`src/rtl/wb_mem_arbiter.sv`:
```
// wb_mem_arbiter
//   Two-master / one-slave pipelined Wishbone arbiter. The instruction-fetch
//   bus (ibus) and data bus (dbus) share one memory slave. A registered grant
//   FSM hands the whole Wishbone cycle to one master and holds it until that
//   master drops cyc. Everything downstream of the state register is
//   combinational, so ack and read data see no added latency.
//
//   Build option: WB_ARB_ROUND_ROBIN_EN
//     defined   - simultaneous requests in IDLE go to the master that was not
//                 granted most recently
//     undefined - fixed priority, dbus wins simultaneous requests in IDLE
//
// Ports
//   clk, reset                  clock, synchronous active-high reset
//   i_ibus_* / o_ibus_*         instruction master: cyc/stb/we/addr/data/sel
//                               in, ack/stall/data out
//   i_dbus_* / o_dbus_*         data master, same set as ibus
//   o_mem_*                     muxed request to the slave
//   i_mem_ack/stall/data        slave response
//   o_grant                     one-hot owner: bit0 ibus, bit1 dbus, 00 idle
module wb_mem_arbiter #(
    parameter int AW = 18,
    parameter int DW = 32
) (
    input  logic            clk,
    input  logic            reset,

    input  logic            i_ibus_cyc,
    input  logic            i_ibus_stb,
    input  logic            i_ibus_we,
    input  logic [AW-1:0]   i_ibus_addr,
    input  logic [DW-1:0]   i_ibus_data,
    input  logic [DW/8-1:0] i_ibus_sel,
    output logic            o_ibus_ack,
    output logic            o_ibus_stall,
    output logic [DW-1:0]   o_ibus_data,

    input  logic            i_dbus_cyc,
    input  logic            i_dbus_stb,
    input  logic            i_dbus_we,
    input  logic [AW-1:0]   i_dbus_addr,
    input  logic [DW-1:0]   i_dbus_data,
    input  logic [DW/8-1:0] i_dbus_sel,
    output logic            o_dbus_ack,
    output logic            o_dbus_stall,
    output logic [DW-1:0]   o_dbus_data,

    output logic            o_mem_cyc,
    output logic            o_mem_stb,
    output logic            o_mem_we,
    output logic [AW-1:0]   o_mem_addr,
    output logic [DW-1:0]   o_mem_data,
    output logic [DW/8-1:0] o_mem_sel,
    input  logic            i_mem_ack,
    input  logic            i_mem_stall,
    input  logic [DW-1:0]   i_mem_data,

    output logic [1:0]      o_grant
);

    typedef enum logic [1:0] {
        IDLE  = 2'b00,
        GNT_I = 2'b01,
        GNT_D = 2'b10
    } state_t;

    state_t state_q, state_d;
    logic   last_q, last_d;     // most recent grant: 0 ibus, 1 dbus
    state_t both_win;
    logic   own_i, own_d;

    always_ff @(posedge clk) begin
        if (reset) begin
            state_q <= IDLE;
            last_q  <= 1'b0;
        end else begin
            state_q <= state_d;
            last_q  <= last_d;
        end
    end

    // Winner when both masters raise cyc while the bus is idle.
`ifdef WB_ARB_ROUND_ROBIN_EN
    assign both_win = last_q ? GNT_I : GNT_D;
`else
    assign both_win = GNT_D;
`endif

    always_comb begin
        state_d = state_q;
        last_d  = last_q;
        case (state_q)
            IDLE: begin
                if (i_ibus_cyc && i_dbus_cyc) state_d = both_win;
                else if (i_dbus_cyc)          state_d = GNT_D;
                else if (i_ibus_cyc)          state_d = GNT_I;
            end
            // The owner keeps the bus until it drops cyc; a waiting master
            // then takes over on the very next cycle without passing IDLE.
            GNT_I: if (!i_ibus_cyc) state_d = i_dbus_cyc ? GNT_D : IDLE;
            GNT_D: if (!i_dbus_cyc) state_d = i_ibus_cyc ? GNT_I : IDLE;
            default: state_d = IDLE;
        endcase
        if (state_d == GNT_I)      last_d = 1'b0;
        else if (state_d == GNT_D) last_d = 1'b1;
    end

    assign own_i = (state_q == GNT_I);
    assign own_d = (state_q == GNT_D);

    // Request path: cyc/stb gated by ownership so IDLE shows nothing to the
    // slave; the remaining fields default to ibus when dbus does not own.
    assign o_mem_cyc  = (own_i & i_ibus_cyc) | (own_d & i_dbus_cyc);
    assign o_mem_stb  = (own_i & i_ibus_stb) | (own_d & i_dbus_stb);
    assign o_mem_we   = own_d ? i_dbus_we   : i_ibus_we;
    assign o_mem_addr = own_d ? i_dbus_addr : i_ibus_addr;
    assign o_mem_data = own_d ? i_dbus_data : i_ibus_data;
    assign o_mem_sel  = own_d ? i_dbus_sel  : i_ibus_sel;

    // Return path: only the owner sees the slave; everyone else is stalled
    // and never acked, which also swallows acks arriving while idle.
    assign o_ibus_stall = own_i ? i_mem_stall : 1'b1;
    assign o_ibus_ack   = own_i & i_mem_ack;
    assign o_dbus_stall = own_d ? i_mem_stall : 1'b1;
    assign o_dbus_ack   = own_d & i_mem_ack;
    assign o_ibus_data  = i_mem_data;
    assign o_dbus_data  = i_mem_data;

    assign o_grant = {own_d, own_i};

endmodule

```
`config.mk`:
```
export PLATFORM = asap7
export DESIGN_NAME = wb_mem_arbiter
export DESIGN_NICKNAME = d
export VERILOG_FILES = /design/src/rtl/wb_mem_arbiter.sv
export SDC_FILE = /design/constraint.sdc
export NUM_CORES = 1
export LEC_CHECK = 0
export BUFFER_PORTS_ARGS = -buffer_cell BUFx2_ASAP7_75t_R
export CORE_ASPECT_RATIO = 0.5
export CORE_UTILIZATION = 29
export CORNER = BC
export DETAILED_ROUTE_END_ITERATION = 6
export HOLD_SLACK_MARGIN = 6.0
export PLACE_DENSITY = 0.92
export SYNTH_ARGS = -nofsm -noshare
export SYNTH_HDL_FRONTEND = slang
export SYNTH_SLANG_ARGS = --single-unit
```
`constraint.sdc`:
```
# times in ps, capacitances in fF
create_clock -name clk -period 180 [get_ports clk]
set_clock_uncertainty 10 [all_clocks]
set_input_delay 18 -clock clk [delete_from_list [all_inputs] [get_ports clk]]
set_output_delay 18 -clock clk [all_outputs]
set_load 0.5 [all_outputs]
```
# Yosys cells after proc, flatten, opt, wreduce, memory -nomap -nowiden
# Index checks and enable logic that the tools add are counted.
# op_classes
div_mod_pow	0
bitwise_logic	8
order_cmp	0
n_mul	0
shift	0
addsub	0
mux	14
n_eq_ne	5
reduce_logical	3
# op_table
cell	n
32-bit two-way mux	1
18-bit two-way mux	1
2-bit two-way mux	6
1-bit AND	6
2-bit case mux with 3 select lines	1
1-bit two-way mux	4
4-bit two-way mux	1
2-bit != test (second input constant)	2
4-bit != test (second input constant)	1
3-bit AND reduction	1
2-bit by 1-bit == test with 1-bit output (second input constant)	1
2-bit == test (second input constant)	1
2-bit logical NOT	1
1-bit bitwise OR	2
1-bit logical AND	1
# word_totals
word_cells	31
mem_bits_ro	0
input_bits	150
out_inout_bits	127
ramBits	0
n_memories	0
ff_bits	2
latch_bits	0

# Longest topological paths before layout
# Gate-level depths: netlist of the first run.
# logic_depth
depth_word	4
mapped_depth	5
mapped_depth_nobuf	4

# Worst setup path before layout of the first run
# Ideal clock, no wire load.
# synth_timing
path_kind	register to output
start	reg state_q[1]
end	out o_mem_data[18]
path_buffers	2
stages_incl_launch_ff	6
setup_slack_ps	32.0
required_time_ps	152.0
arrival_time_ps	120.0
path_cell_list	DFFHQNx1 -> INVx4 -> BUFx12f -> BUFx6f -> AND3x1 -> AO21x2
# synth_between
elab_chain_cells	2
# synth_rtl
element	line	text
start: declaration	67	state_t state_q, state_d;
start signal: assignment	77	state_q <= state_d;
2-bit == test	109	assign own_d = (state_q == GNT_D);
32-bit two-way mux	117	assign o_mem_data = own_d ? i_dbus_data : i_ibus_data;
end: declaration	52	output logic [DW-1:0] o_mem_data,
# No other way between the ends.

# Worst setup path after layout of the first run
# layout_timing
start	reg state_q[1]
end	out o_mem_stb
# layout_between
elab_chain_cells	3
word_cells_on_any_way	5
cone_classes	2 x eq/ne; 3 x bitwise
# layout_rtl
element	line	text
2-bit by 1-bit == test with 1-bit output or 2-bit == test (tied branches)	108, 109	
1-bit AND	114	assign o_mem_stb = (own_i & i_ibus_stb) | (own_d & i_dbus_stb);
1-bit bitwise OR (*)	114	
end: declaration	49	output logic o_mem_stb,
# Mark *: on every way between the ends. The rest lies on a longest branch, timed or not.

==> flow_summary.ini, run 1 <==
[final_layout]
largest_reg_flops = 2
nNetsFinal = 489
area_growth_syn_to_layout_pct = 59.54
multiInputGateArea_um2 = 11.69
largest-register = state_q
fin_cells = 379
largestRegisters = state_q: 2 flops
diodes = 0
fillCellCount = 360
ff_latch_area_um2 = 0.5832
drive_gt1_frac = 0.7923

[clock_network]
cts_tree = built
path_clk_slew_ps = 7
htreeDepth = 1
root_buffer = BUFx4
clock_path_buffers = 2
clk_latency_ps = 32
cts_sinks = 2
cts_buffers = 3

[routing]
wirelength_um = 848
vias_per_cell = 6.670
dr.pass1.iters = 3
final_antenna_net_count = 0
m3WireLength_um = 308
drtIter0Drc = 25
wl_m2_um = 245
avgRoutedWirePerCell_um = 2.237
m4_length_um = 104
route.detailed.drc = 0
dr_total_vias = 2528

[synth]
synthesis.area_um2 = 19.49
synth_top_area_frac = 0.2618
synth.most_common_cell = BUFx2
syn_nets = 362
yosys_most_used_dff = DFFHQNx1
synth_common_cells = 70 x BUFx2, 58 x AND3x1, 50 x AO21x2, 9 x BUFx6f, 5 x AO21x1
synth_seq_cells = 2
avgSynthCellArea_um2 = 0.09195
synth_area_leaders = BUFx2 26%, AO21x2 26%, AND3x1 26%
ys_seq_area_frac = 0.02992
yosys_warnings = 1
async_flop_share = 0
syn_inst = 212
ys_types = 17
synth_top_area_cell = BUFx2

[power_and_ir_drop]
internal_power_uw = 227.8
cellPowerDensity_nw_per_um2 = 10250
ir_drop_v = 0.002194
p_leak_nw = 21.32
power_frac_clock = 0.153
swShare = 0.2852
combPwrFrac = 0.788
p_switching_uw = 90.86
pwr-share-seq = 0.059
total_power_uw = 318.6

[timing]
setup_viol = 57
period_needed_ps = 193.2
hold_ws_ps = 15.05
slew_violations = 0
fin_crit_sh = 1.073
setup_tns_ps = -594.0
setup_ws_ps = -13.19
fmaxAchievable_mhz = 5176
slew_headroom = 0.8815
hold_viol_final = 0
tightest_slew_ps = 37.94
rsz0062_at_grt = yes

[grt]
grt_max_degree = 38
grt_pass1_vias = 2462
grt_overflow_total = 0
grt_first_pass_wirelength_um = 1141
grt_use_total = 0.08611

[hold_path]
min-delay-start = i_ibus_cyc
hold_class = input port to flop
worstHoldPathCells = 3
holdPathEnd = state_q[0]$_SDFFE_PP0P_

[worst_setup_path]
cpPeakStageDelay_ps = 45
cp_slowest_cell = DFFHQNx1
crit_type = flop to output port
cp-start-kind = flop
reg2reg_setup_slack_ps = 27
cp.arrival_ps = 165
crit_chain = INVx4 > NAND2x2 > BUFx6f > INVx3 > AO22x2 > BUFx3
regToRegEndpoint = state_q[1]$_SDFFE_PP0P_
reg2reg_from = state_q[0]$_SDFFE_PP0P_
rr_worst_depth = 7
critPathRequiredTime_ps = 152
worstPathMaxFanout = 6
end_kind = output port

[die]
die_x_um = 13.59
start_util = 0.2975
io_pins = 277
die_y_um = 7.797
placementRows = 21
coreArea_um2 = 65.52
dieArea_um2 = 106.0

[placement]
portBuffers = 180
place_ws_ps = 8.101
place_hpwl_um = 678.2
routabilityCongestion = 0.5447
place_inst = 361

[run]
drv_cap = 0

[status]
violations = setup timing
run_status = finished, violations left
## placed cells by master, fill, tap and decap left out
cell / n
BUFx2: 134
DFFHQNx1: 2
AND2x4: 1
OA211x2: 1
BUFx4: 3
AO22x2: 2
BUFx6f: 7
OR3x1: 2
AO21x1: 5
BUFx4f: 1
NOR2x1: 1
NAND2x2: 1
AND3x1: 58
INVx2: 1
INVx1: 1
BUFx12f: 3
AO21x2: 50
OAI21x1: 1
INVx4: 1
INVx3: 1
BUFx3: 61
## power by group through the flow
stage	clock network, mW	registers [mW]	logic (mW)
after floorplan	0	0.0198	0.137
after global placement	0	0.0193	0.214
after detailed placement	0	0.0193	0.214
after CTS	0.0492	0.0188	0.244
after global routing	0.0509	0.0189	0.260
final	0.0488	0.0188	0.251
## metal layers
layer,up-vias,GRT usage,share of wire
M1,920,-,-
M2,1083,0.1506,0.29
M3,261,0.1440,0.36
M4,212,0.04207,0.12
M5,50,0.07341,0.18
M6,2,0.03765,0.041
M7,-,0,0
## worst max-delay path: cells and delay by family, from the launching register on
kind                   cells  cell delay (ps)
AND/OR/NAND/NOR            1               18
AO/OA/AOI/OAI              1               19
buffers and inverters      4               49
flip-flops                 1               45
## logic make-up (layout without fill, tap and decap cells)
kind of cell / after synthesis / after routing / share of synthesized area
AND/OR/NAND/NOR: 63 / 63 / 0.2887
AO/OA/AOI/OAI: 59 / 59 / 0.3096
buffers and inverters: 88 / 213 / 0.3717
flip-flops: 2 / 2 / 0.02992
## through the flow
step,utilization,instance area [um2]
final,0.4746,31.10
after global routing,0.4746,31.10
after CTS,0.4653,30.49
after detailed placement,0.4266,27.95
after global placement,0.4266,27.95
after floorplan,-,19.49
## what timing repair did
action	4_1_cts	5_1_grt
pin swaps	19	6
setup endpoints to repair	62	60
setup buffers	5	1
gates resized for setup	60	15
hold buffers	5	0
endpoints found under the hold margin	2	0
gates cloned	2	2
## worst max path at each step
| stage | start | to | depth (start not counted) |
|---|---|---|---|
| after global placement | state_q[1]$_SDFFE_PP0P_ | o_mem_stb | 6 |
| after global routing | state_q[1]$_SDFFE_PP0P_ | o_mem_stb | 6 |
| after floorplan | state_q[1]$_SDFFE_PP0P_ | o_mem_data[18] | 5 |
| after detailed placement | state_q[1]$_SDFFE_PP0P_ | o_mem_cyc | 6 |
| after CTS | state_q[1]$_SDFFE_PP0P_ | o_mem_addr[10] | 6 |
| final | state_q[1]$_SDFFE_PP0P_ | o_mem_stb | 6 |
## area by class of cell
type	count	area share
sequential	2	0.01875
inverter	4	0.008439
tap	42	0.03938
clock buffer	3	0.009845
timing repair buffer	206	0.5476
multi-input combinational	122	0.3760
No activity file was read; power rests on OpenSTA's default activity.
==> run 2: changes to the inputs <==
BUFFER_PORTS_ARGS = -buffer_cell BUFx3_ASAP7_75t_R   (was -buffer_cell BUFx2_ASAP7_75t_R)
PLACE_DENSITY = 0.83   (was 0.92)
==> flow_summary.ini, run 2 (same netlist as run 1, synthesis figures left out) <==
[status]
run_status = finished, violations left
violations = setup timing

[grt]
grt_pass1_vias = 2418
grt_overflow_total = 0
grt_first_pass_wirelength_um = 1071
grt_max_degree = 40
grt_use_total = 0.07878

[clock_network]
clock_path_buffers = 2
root_buffer = BUFx4
cts_buffers = 3
path_clk_slew_ps = 7
cts_tree = built
htreeDepth = 1
clk_latency_ps = 32
cts_sinks = 2

[final_layout]
final_cell_mix = 184 x BUFx3, 58 x AND3x1, 50 x AO21x2
multiInputGateArea_um2 = 11.69
final_common_cell = BUFx3
ff_latch_area_um2 = 0.6124
diodes = 0
drive_gt1_frac = 0.7915
largestRegisters = state_q: 2 flops
final_area_um2 = 32.48
largest-register = state_q
fin_cells = 373
largest_reg_flops = 2
nNetsFinal = 483
area_growth_syn_to_layout_pct = 66.65
fillCellCount = 374
utilization = 0.4958

[placement]
place_ws_ps = 9.132
portBuffers = 180
place_hpwl_um = 630.9
place_area_um2 = 30.37
place_inst = 358
routabilityCongestion = 0.5379

[timing]
hold_viol_final = 0
rsz0062_at_grt = yes
period_needed_ps = 192.5
setup_ws_ps = -12.46
setup_viol = 59
fmaxAchievable_mhz = 5196
slew_violations = 0
slew_headroom = 0.8794
tightest_slew_ps = 38.61
fin_crit_sh = 1.069

[routing]
dr_total_vias = 2466
final_antenna_net_count = 0
vias_per_cell = 6.611
route.detailed.drc = 0
dr.pass1.iters = 2
drtIter0Drc = 34
avgRoutedWirePerCell_um = 1.989
wirelength_um = 742

[worst_setup_path]
crit_type = flop to output port
cp.arrival_ps = 164
end_kind = output port
worstPathMaxFanout = 8
cp-start-kind = flop
critPathRequiredTime_ps = 152

[power_and_ir_drop]
cellPowerDensity_nw_per_um2 = 10260
ir_drop_v = 0.002505
p_leak_nw = 24.13
swShare = 0.2627
power_frac_clock = 0.146
internal_power_uw = 245.8
p_switching_uw = 87.56
combPwrFrac = 0.795
pwr-share-seq = 0.059

[die]
die_x_um = 13.59
io_pins = 277
die_y_um = 7.797
coreArea_um2 = 65.52
dieArea_um2 = 106.0
start_util = 0.2975
placementRows = 21

[hold_path]
hold_class = input port to flop

[run]
drv_cap = 0
==> run 2: cell count changes in the layout (fill, tap and decap cells not counted) <==
cell	change
BUFx2	-129
INVx1	+1
BUFx3	+123
DFFHQNx2	+2
INVx3	-1
DFFHQNx1	-2
INVx4	+1
INVx2	-1
==> run 2: routing by layer <==
metal	up-vias	wire [um]	GRT usage
M7	-	0	0
M6	0	19	0.02059
M5	36	151	0.07257
M4	210	86	0.02906
M3	245	269	0.1236
M2	1067	215	0.1587
M1	908	-	-
==> run 2: power groups by stage <==
stage | combinational (mW) | clock [mW] | sequential (mW)
detailed placement | 0.251 | 0 | 0.0197
global route | 0.275 | 0.0514 | 0.0197
floorplan | 0.137 | 0 | 0.0198
global placement | 0.251 | 0 | 0.0197
CTS | 0.262 | 0.0491 | 0.0195
finish | 0.265 | 0.0488 | 0.0197
==> run 2: worst max-delay path, cell delays in order (launching register included) <==
cell      delay [ps]
DFFHQNx2          52
BUFx6f            22
BUFx12f           15
AND3x1            12
AO21x2            17
BUFx3             12
==> run 2: layout make-up <==
cell class,instances,share of cell area
inverters,4,0.008079
multi-input cells,122,0.3600
well taps,42,0.03770
clock buffers,3,0.009426
flip-flops and latches,2,0.01885
repair buffers,200,0.5660
==> run 2: stage by stage <==
stage | TNS (ps) | power, mW | hold slack, ps
floorplan | 0 | 0.1568 | 7.462
global placement | 0 | 0.2708 | 20.80
detailed placement | 0 | 0.2712 | 20.85
CTS | -457.3 | 0.3309 | 14.57
global route | -731.8 | 0.3465 | 15.79
finish | -493.6 | 0.3334 | 14.82
==> run 2: path summary, 6_finish.rpt <==
kind	slack [ps]	cells past startpoint	endpoint	startpoint
setup / recovery	-12	5	o_mem_addr[11]	state_q[0]$_SDFFE_PP0P_
hold / removal	15	3	state_q[0]$_SDFFE_PP0P_	i_ibus_cyc
hold reg to reg	79	3	state_q[0]$_SDFFE_PP0P_	state_q[1]$_SDFFE_PP0P_
setup reg to reg	29	6	state_q[0]$_SDFFE_PP0P_	state_q[0]$_SDFFE_PP0P_
==> run 2: repair_timing <==
item,CTS,global route
resized for setup,13,8
setup buffers,5,2
endpoints found under the setup margin,62,60
pin swaps,2,9
cloned,0,0
hold endpoints to repair,2,0
hold buffers,5,0
==> run 3: changes to the inputs <==
TNS_END_PERCENT = 1   (was default)
==> flow_summary.ini, run 3 (same netlist as run 1, synthesis figures left out) <==
[final_layout]
nNetsFinal = 481
drive_gt1_frac = 0.7903
final_area_um2 = 32.11
ff_latch_area_um2 = 0.6124
fillCellCount = 371
utilization = 0.4900
multiInputGateArea_um2 = 11.69
largest_reg_flops = 2
largestRegisters = state_q: 2 flops
final_common_cell = BUFx3
diodes = 0
largest-register = state_q
final_cell_mix = 184 x BUFx3, 58 x AND3x1, 50 x AO21x2
area_growth_syn_to_layout_pct = 64.70

[worst_setup_path]
rr_worst_depth = 6
reg2reg_from = state_q[0]$_SDFFE_PP0P_
crit_type = flop to output port
cp-start-kind = flop
reg2reg_setup_slack_ps = 36
critPathRequiredTime_ps = 152
end_kind = output port
cp.arrival_ps = 165
worstPathMaxFanout = 8
regToRegEndpoint = state_q[1]$_SDFFE_PP0P_

[timing]
setup_tns_ps = -479.0
tightest_slew_ps = 40.00
slew_headroom = 0.8750
hold_viol_final = 0
setup_ws_ps = -12.60
setup_viol = 59
fmaxAchievable_mhz = 5192
rsz0062_at_grt = yes
slew_violations = 0
fin_crit_sh = 1.070
period_needed_ps = 192.6

[grt]
grt_pass1_vias = 2408
grt_overflow_total = 0
grt_max_degree = 40
grt_first_pass_wirelength_um = 1069
grt_use_total = 0.07871

[clock_network]
cts_buffers = 3
path_clk_slew_ps = 7
clk_latency_ps = 32
clock_path_buffers = 2
cts_tree = built
cts_sinks = 2
htreeDepth = 1
root_buffer = BUFx4

[placement]
routabilityCongestion = 0.5379
place_hpwl_um = 630.9
portBuffers = 180
place_area_um2 = 30.37

[die]
dieArea_um2 = 106.0
die_x_um = 13.59
start_util = 0.2975
coreArea_um2 = 65.52
die_y_um = 7.797
io_pins = 277
placementRows = 21

[routing]
route.detailed.drc = 0
final_antenna_net_count = 0
avgRoutedWirePerCell_um = 1.995
dr.pass1.iters = 2
drtIter0Drc = 59
wirelength_um = 740
dr_total_vias = 2451
vias_per_cell = 6.606

[status]
run_status = finished, violations left
violations = setup timing

[power_and_ir_drop]
ir_drop_v = 0.002460
p_leak_nw = 23.48
total_power_uw = 330.4
cellPowerDensity_nw_per_um2 = 10290

[hold_path]
hold_class = input port to flop
min-delay-start = i_ibus_cyc
worstHoldPathCells = 3
holdPathEnd = state_q[0]$_SDFFE_PP0P_

[run]
drv_cap = 0
==> run 3: cell count changes in the layout (fill, tap and decap cells not counted), sizes merged <==
cell  change
BUF       -2
==> run 3: critical path, cell delays in order (launching register included) <==
cell and delay (ps):
DFFHQNx2 52, BUFx6f 22, BUFx6f 15, AND3x1 12
AO21x2 18, BUFx3 12
==> run 3: timing repair <==
item | 4_1_cts | 5_1_grt
gates resized for setup | 12 | 4
endpoints found under the hold margin | 2 | 0
hold buffers | 5 | 0
setup buffers | 5 | 0
setup endpoints to repair | 62 | 60
pin swaps | 3 | 8
==> run 3: cell type report <==
cell class	instances	share of cell area
clock buffer	3	0.009537
timing repair buffer	198	0.5609
tap	42	0.03815
sequential	2	0.01907
multi-input combinational	122	0.3642
inverter	4	0.008174
==> run 3: stage by stage <==
step | setup slack (ps) | std cells | hold slack, ps
6_report | -12.60 | 371 | 14.84
5_1_grt | -16.91 | 371 | 15.89
4_1_cts | -9.751 | 371 | 14.65
3_5_place_dp | 9.132 | 358 | 20.85
3_3_place_gp | 11.43 | 358 | 20.80
2_1_floorplan | 31.98 | 212 | 7.462
==> run 3: worst max-delay path by stage <==
stage / from / end / slack [ps] / cells after the start
finish: state_q[0]$_SDFFE_PP0P_ / o_mem_addr[4] / -13 / 5
global route: state_q[0]$_SDFFE_PP0P_ / o_mem_addr[16] / -17 / 4
CTS: state_q[0]$_SDFFE_PP0P_ / o_mem_data[4] / -10 / 4
detailed placement: state_q[0]$_SDFFE_PP0P_ / o_dbus_stall / 9 / 5
global placement: state_q[0]$_SDFFE_PP0P_ / o_dbus_stall / 11 / 5
floorplan: state_q[1]$_SDFFE_PP0P_ / o_mem_data[18] / 32 / 5
==> run 3: where the power goes <==
group / switching (mW) / leakage, nW / internal (mW)
Combinational: 0.0758 / 22.8 / 0.186
Sequential: 0.00155 / 0.405 / 0.0181
Clock: 0.00949 / 0.228 / 0.0393
==> run 3: routing by layer <==
metal  vias up  routed length (um)  track usage
M4         207                  86      0.02906
M6           2                  20      0.02059
M1         904                   -            -
M5          39                 152      0.07257
M7           -                   0            0
M2        1054                 214       0.1574
M3         245                 266       0.1246
